`config.mk`:
```
export PLATFORM = ihp-sg13g2
export DESIGN_NAME = pattern_event_logger
export DESIGN_NICKNAME = d
export VERILOG_FILES = /design/src/rtl/pattern_event_logger.sv
export SDC_FILE = /design/constraint.sdc
export NUM_CORES = 1
export LEC_CHECK = 0
export BUFFER_PORTS_ARGS = -buffer_cell sg13g2_buf_4
export CORE_UTILIZATION = 60
export CTS_BUF_LIST = sg13g2_buf_16
export DETAILED_ROUTE_END_ITERATION = 8
export PLACE_DENSITY = 0.92
export SLEW_MARGIN = 20
export SYNTH_ARGS = -nofsm -noshare
export SYNTH_HDL_FRONTEND = slang
export SYNTH_SLANG_ARGS = --single-unit
```
`constraint.sdc`:
```
create_clock -name clk_gate -period 2.4 [get_ports clk_gate]
set_input_delay 0.12 -clock clk_gate [delete_from_list [all_inputs] [get_ports clk_gate]]
set_output_delay 0.12 -clock clk_gate [all_outputs]
set_load 0.1 [all_outputs]
```
`src/rtl/pattern_event_logger.sv`:
```
// pattern_event_logger
// Captures a timestamp for every cycle the 101001 detector reports a match,
// queues the timestamps in a small first-word-fall-through FIFO for a readout
// stage, and keeps a saturating match counter plus a sticky overflow flag.
//
// Handshake: o_valid high means o_rd_data holds the oldest queued timestamp.
// A pop happens on a rising clk_gate edge where i_rd_en and o_valid are both
// high. i_rd_en while o_valid is low is ignored. The strobe side has no
// back-pressure: an event that arrives while the FIFO is full and not being
// popped is dropped and recorded in o_overflow.
module pattern_event_logger #(
    parameter int TS_WIDTH  = 6,
    parameter int DEPTH     = 4,
    parameter int CNT_WIDTH = 8
) (
    input  logic                       clk_gate,
    input  logic                       i_resetn,
    input  logic                       i_pattern_found,
    input  logic [TS_WIDTH-1:0]        i_timestamp,
    input  logic                       i_rd_en,
    input  logic                       i_clr_ovf,
    output logic [TS_WIDTH-1:0]        o_rd_data,
    output logic                       o_valid,
    output logic                       o_empty,
    output logic                       o_full,
    output logic [$clog2(DEPTH):0]     o_level,
    output logic                       o_overflow,
    output logic [CNT_WIDTH-1:0]       o_match_count
);

    localparam int PTR_W = $clog2(DEPTH);
    localparam int LVL_W = PTR_W + 1;

    logic [TS_WIDTH-1:0] mem [DEPTH];
    logic [PTR_W-1:0]    rd_ptr;
    logic [PTR_W-1:0]    wr_ptr;
    logic [PTR_W-1:0]    rd_ptr_nxt;
    logic [PTR_W-1:0]    wr_ptr_nxt;
    logic [LVL_W-1:0]    level;
    logic [LVL_W-1:0]    level_nxt;
    logic [TS_WIDTH-1:0] head_nxt;
    logic                rd_acc;
    logic                wr_acc;
    logic                drop;

    // The level counter alone decides full and empty.
    assign o_empty = (level == '0);
    assign o_full  = (level == LVL_W'(DEPTH));
    assign o_valid = ~o_empty;
    assign o_level = level;

    // A full FIFO still takes a write when the same edge pops the head.
    assign rd_acc = i_rd_en && !o_empty;
    assign wr_acc = i_pattern_found && (!o_full || rd_acc);
    assign drop   = i_pattern_found && o_full && !rd_acc;

    // Next pointers, occupancy and the registered head value.
    always_comb begin
        rd_ptr_nxt = rd_ptr;
        wr_ptr_nxt = wr_ptr;
        level_nxt  = level;
        head_nxt   = '0;
        if (rd_acc) begin
            rd_ptr_nxt = rd_ptr + PTR_W'(1);
        end
        if (wr_acc) begin
            wr_ptr_nxt = wr_ptr + PTR_W'(1);
        end
        if (wr_acc && !rd_acc) begin
            level_nxt = level + LVL_W'(1);
        end else if (rd_acc && !wr_acc) begin
            level_nxt = level - LVL_W'(1);
        end
        // When the slot being written becomes the new head (empty FIFO, or a
        // pop of the last entry) the incoming timestamp bypasses storage.
        if (level_nxt != '0) begin
            if (wr_acc && (wr_ptr == rd_ptr_nxt)) begin
                head_nxt = i_timestamp;
            end else begin
                head_nxt = mem[rd_ptr_nxt];
            end
        end
    end

    // Timestamp storage; contents are don't-care until written.
    always_ff @(posedge clk_gate) begin
        if (wr_acc) begin
            mem[wr_ptr] <= i_timestamp;
        end
    end

    // FIFO control state and the registered output word.
    always_ff @(posedge clk_gate or negedge i_resetn) begin
        if (!i_resetn) begin
            rd_ptr    <= '0;
            wr_ptr    <= '0;
            level     <= '0;
            o_rd_data <= '0;
        end else begin
            rd_ptr    <= rd_ptr_nxt;
            wr_ptr    <= wr_ptr_nxt;
            level     <= level_nxt;
            o_rd_data <= head_nxt;
        end
    end

    // Sticky overflow: a new drop takes priority over a clear request.
    always_ff @(posedge clk_gate or negedge i_resetn) begin
        if (!i_resetn) begin
            o_overflow <= 1'b0;
        end else if (drop) begin
            o_overflow <= 1'b1;
        end else if (i_clr_ovf) begin
            o_overflow <= 1'b0;
        end
    end

    // Total strobe count, dropped events included; holds at all-ones.
    always_ff @(posedge clk_gate or negedge i_resetn) begin
        if (!i_resetn) begin
            o_match_count <= '0;
        end else if (i_pattern_found && (o_match_count != '1)) begin
            o_match_count <= o_match_count + CNT_WIDTH'(1);
        end
    end

endmodule

```
==> results of run 1 <==
## final timing paths
kind / from / endpoint / slack [ns] / cells after the start
hold reg to reg: o_match_count[4] / o_match_count[4] / 0.31 / 1
setup reg to reg: o_level[0] / o_rd_data[3] / 0.86 / 7
setup / recovery: o_level[0] / o_rd_data[3] / 0.86 / 7
max in group asynchronous: i_resetn / o_rd_data[0] / 1.93 / 2
hold / removal: i_clr_ovf / o_overflow / 0.14 / 2
min in group asynchronous: i_resetn / wr_ptr[0] / 0.15 / 1
## layout by cell type (no fill, tap or decap), types with 8 or more instances in the layout
master,Yosys,final
mux2_1,20,20
a221oi_1,19,19
xnor2_1,9,9
dfrbpq_1,46,46
buf_1,8,19
buf_4,3,31
nand2_1,16,16
a21oi_1,20,20
nor2_1,10,10
nor2b_1,11,11
o21ai_1,23,23
tiehi,1,24
buf_16,0,9
or2_1,8,8
inv_1,16,18
## final cells by class
cell class,count,share of cell area [%]
Sequential cell,46,41.1
Multi-Input combinational cell,172,35.1
Timing Repair Buffer,50,10.7
Clock buffer,9,7.44
Tie cell,24,3.17
Inverter,18,2.35
Clock inverter,2,0.198
## worst reg2reg max path: stages (launching register included)
cell and delay, ns:
dfrbpq_1 0.24, nor3_2 0.23, buf_1 0.21, nor2_2 0.10, buf_1 0.15, a221oi_1 0.18, o21ai_1 0.09, a221oi_1 0.18
## registers in the layout (all words and copies together), names as in the netlist
register / count
o_match_count: 8
rd_ptr: 2
o_rd_data: 6
o_level: 3
mem: 24
o_overflow: 1
wr_ptr: 2
## power groups by stage
stage / combinational, mW / sequential, mW / clock (mW)
2_1_floorplan: 0.875 / 2.10 / 0
3_3_place_gp: 1.55 / 1.73 / 0
3_5_place_dp: 1.59 / 1.74 / 0
4_1_cts: 1.62 / 1.74 / 0.780
5_1_grt: 1.73 / 1.77 / 0.812
6_report: 1.63 / 1.74 / 0.773
## routing by layer
layer	track usage (%)	vias up
Metal2	20.5	953
Metal5	0	-
Metal3	12.5	127
Metal4	1.25	6
Metal1	-	1046
## cell families (layout without fill, tap and decap cells)
family | Yosys count | in the layout
xor gates and xnor gates | 11 | 11
buffers and inverters | 36 | 79
muxes | 20 | 20
AOI/OAI and AO/OA | 66 | 66
DFF | 46 | 46
and+or+nand+nor | 75 | 75
other | 1 | 24
## through the flow
step                worst slack (ns)  hold WS [ns]  std cells
floorplan                      0.851         0.202        278
CTS                            0.878         0.126        321
finish                         0.860         0.135        321
detailed placement             0.891         0.299        310
global route                   0.756         0.135        321
global placement               0.956         0.275        310
==> flow_summary.toml, run 1 <==
[yosys]
synth_comb_area_leader = "compound AO/OA/AOI/OAI gates"
synth_compound_area_share_pct = 15.9
synth_cell_type_count = 32
synth_area_leaders = "dfrbpq_1 (50%), mux2_1 (8.0%), a221oi_1 (6.1%), o21ai_1 (4.6%), a21oi_1 (4.0%)"
ys_ff_latch = 46
muxShareOfSynthArea_pct = 8.00
synth_area_um2 = 4540
syn_area_per_cell_um2 = 17.8
synth_xor_area_share_pct = 3.52
yosys_warnings = 1
synth_common_cells = "dfrbpq_1 (46), o21ai_1 (23), a21oi_1 (20), mux2_1 (20), a221oi_1 (19)"
yosysSeqAreaShare_pct = 49.7
synth.top_cell.area_share_pct = 49.7
yosys_most_used_dff = "dfrbpq_1"
synth_top_area_cell = "dfrbpq_1"
synthSimpleGateAreaFrac_pct = 15.0
synth.most_common_cell = "dfrbpq_1"
syn_inst = 255

[final_layout]
multi_input_area_um2 = 1930
layout-drive-gt1-share_pct = 15.0
area_growth_pct = 21.0
nets = 332
n_antenna_cell = 0
final_core_util_pct = 76.4
seq_area_um2 = 2250
finish.instance_area_um2 = 5490
nFillCells = 275

[detailed_routing]
dr_wl_metal3_um = 3770
vias = 2132
routedLengthmetal2_um = 4070
wl_per_cell_um = 26.7
drt_iter0_drc = 281
routed.top_layer = "Metal5"
viasPerCell = 6.64
wirelength_um = 8560
dr_wl_metal4_um = 694
antenna_left = 0
drt_pass1_iterations = 4
drc = 0

[setup_path]
path_cells = "nor3_2, buf_1, nor2_2, buf_1, a221oi_1, o21ai_1, a221oi_1"
cp-end-kind = "register"
crit_arrival_ns = 1.55
critPathMaxFanout = 8
required_ns = 2.41
crit_family = "compound AO/OA/AOI/OAI gates"
cp_num_buf_inv = 2
cp_slowest_stage_delay_ns = 0.24
slowest_stage = "dfrbpq_1"
startpoint_type = "register"
critPathKind = "reg2reg"

[grt]
grt_max_degree = 9
grt_pass1_vias = 2171
grt.total_usage_pct = 8.27
antenna_found_initial = 0
grt_overflow = 0
grt_pass1_wl_um = 13400

[timing]
drv_fanout = 0
worstMarginPinSlew_ns = 0.480
hold_violations = 0
setup_viol = 0
slew-limit-headroom_pct = 80.8
maxSlewViolCount = 0
setup_tns_ns = 0
fin_crit_sh_pct = 64.2
post-route-min-period_ns = 1.54
skew_ns = 0.00248
fmax_mhz = 649
rsz0062_at_grt = "false"

[power_and_ir_drop]
ir_drop_uv = 5000
p_leak_nw = 153
clockPowerShare_pct = 18.7
power_density_nw_per_um2 = 755
swShare_pct = 35.7
intPower_mw = 2.66
p_seq_share_pct = 41.9
total_power_mw = 4.14
switchingPower_mw = 1.48
combPwrFrac_pct = 39.4

[floorplanning]
die_width_um = 122
die_area_um2 = 14900
start_util_pct = 63.2
row_count = 22
n_tap_cell = 0
core_um2 = 7190
io_pins = 32
dieHeight_um = 122

[clocking]
hold_buffers = 0
path_clk_slew_ns = 0.02
cts_root_buffer = "buf_16"
cts_buffer_depth = 2
cts.sinks = 46
clk_latency_ns = 0.16
postCtsSetupRepairBufs = 0
ctsResizeCount = 0
cts_buffers = 9
cts_tree = "built"
cts_max_level = 3

[job]
cap_viol_max_count = 0

[place]
place_congestion = 0.495
portBuffers = 31
dp_hpwl_um = 6250
placed_area_um2 = 5070

[worst_hold_path]
hold_path.class = "in2reg"

[outcome]
status = "finished clean"
No activity file was read; power rests on OpenSTA's default activity.
==> inputs of run 2 (changes only) <==
- CORE_UTILIZATION: 60 -> 58
- PLACE_DENSITY: 0.92 -> 0.89
- clock period: 2.4 -> 1.6 ns (I/O delays scaled with it)
==> run 2 against run 1 <==
Against the previous run:
- worst hold slack lost 0.057 ns
- wire length fell by 2.6%
- combinational power increased by 50%
- final area about the same
- sequential power is 51% higher
- largest cell class unchanged
- global-route usage decreased by 0.54 points
==> flow_summary.toml, run 2 (synthesis gave the netlist of run 1 again) <==
[outcome]
status = "finished clean"

[final_layout]
seq_area_um2 = 2250
largest_reg_flops = 24
layout_commonest_cell = "dfrbpq_1"
layout-drive-gt1-share_pct = 15.3
nFillCells = 339
nets = 332
multi_input_area_um2 = 1930
area_growth_pct = 21.0
reg.largest.list = "mem: 24 flops, o_match_count: 8 flops, o_rd_data: 6 flops"
mostFrequentLayoutCells = "dfrbpq_1 (46), buf_4 (31), tiehi (24), o21ai_1 (23)"
regMostFlops = "mem"
n_antenna_cell = 0

[setup_path]
critPathMaxFanout = 8
critPathKind = "reg2reg"
crit_arrival_ns = 1.47
ff2ff_setup_slack_ns = 0.14
r2r-start = "o_level[1]"
cp-end-kind = "register"
startpoint_type = "register"
required_ns = 1.60
r2r-end = "o_rd_data[4]"
reg2reg_depth = 7

[place]
portBuffers = 31
dp_slack_ns = 0.191
place_congestion = 0.529
dp_hpwl_um = 6390

[timing]
drv_fanout = 0
slew-limit-headroom_pct = 82.8
skew_ns = 0.00302
whs_ns = 0.0779
rsz0062_at_grt = "false"
worst_slack_ns = 0.135
post-route-min-period_ns = 1.46
fmax_mhz = 683
maxSlewViolCount = 0
hold_violations = 0
setup_viol = 0
setup_tns_ns = 0
fin_crit_sh_pct = 91.6
worstMarginPinSlew_ns = 0.432

[clocking]
ctsResizeCount = 0
clk_latency_ns = 0.16
cts_root_buffer = "buf_16"
hold_buffers = 0
cts.sinks = 46
postCtsSetupRepairBufs = 0
cts_buffers = 9
cts_max_level = 3
cts_tree = "built"
cts_buffer_depth = 2
path_clk_slew_ns = 0.02

[detailed_routing]
drt_iter0_drc = 160
dr_wl_metal3_um = 3620
wl_per_cell_um = 26.0
drc = 0
vias = 2110
antenna_left = 0
viasPerCell = 6.57
wirelength_um = 8340
drt_pass1_iterations = 4
dr_wl_metal4_um = 388
routedLengthmetal2_um = 4320

[floorplanning]
die_area_um2 = 15200
core_um2 = 7640
io_pins = 32
die_width_um = 123
dieHeight_um = 123
row_count = 23
start_util_pct = 59.4
n_tap_cell = 0

[power_and_ir_drop]
total_power_mw = 6.23
switchingPower_mw = 2.23
p_seq_share_pct = 42.0
swShare_pct = 35.8
ir_drop_uv = 8040
intPower_mw = 4.00
power_density_nw_per_um2 = 1130
clockPowerShare_pct = 18.7
p_leak_nw = 177
combPwrFrac_pct = 39.3

[grt]
grt_pass1_vias = 2089
antenna_found_initial = 0
grt_overflow = 0
grt_pass1_wl_um = 13500
grt.total_usage_pct = 7.73
grt_max_degree = 9

[job]
cap_viol_max_count = 0

[worst_hold_path]
min_to = "o_overflow"
hold_path.startpoint = "i_clr_ovf"
min_path_cells = 2
hold_path.class = "in2reg"
## run 2: layout make-up
cell class / count / area share, %
flip-flops and latches: 46 / 41.0
multi-input cells: 172 / 35.1
repair buffers: 50 / 10.7
clock buffers: 9 / 7.44
tie cells: 24 / 3.17
inverters: 18 / 2.35
clock inverters: 2 / 0.198
## run 2: worst max-delay path, cell delays in order, from the launching register on
cell	delay (ns)
dfrbpq_1	0.23
nor3_2	0.18
buf_2	0.17
nor2_2	0.05
buf_1	0.16
a221oi_1	0.20
o21ai_1	0.12
a221oi_1	0.20
## run 2: how the worst max path moves through the flow
stage                         endpoint       start  slack, ns
final                     o_rd_data[4]  o_level[1]       0.14
after global routing      o_rd_data[4]  o_level[1]       0.05
after CTS                 o_rd_data[4]  o_level[1]       0.11
after detailed placement  o_rd_data[3]  o_level[1]       0.19
after global placement    o_rd_data[5]   rd_ptr[1]       0.29
after floorplan           o_rd_data[0]  o_level[0]       0.05
## run 2: stage by stage
stage | utilization [%] | cell area, um^2 | instances
after floorplan | - | 4700 | 278
after global placement | 66.4 | 5070 | 310
after detailed placement | 66.4 | 5070 | 310
after CTS | 71.9 | 5490 | 321
after global routing | 71.9 | 5490 | 321
final | 71.9 | 5490 | 321
## run 2: power by group through the flow
stage	sequential (mW)	clock (mW)	combinational, mW
floorplan	3.15	0	1.31
global route	2.67	1.21	2.61
detailed placement	2.62	0	2.39
finish	2.62	1.16	2.44
CTS	2.62	1.18	2.43
global placement	2.60	0	2.33
## run 2: per-layer routing
metal	global-route usage (%)	share of wire [%]
Metal4	0.462	4.7
Metal3	11.3	43
Metal5	0	0
Metal2	20.4	52
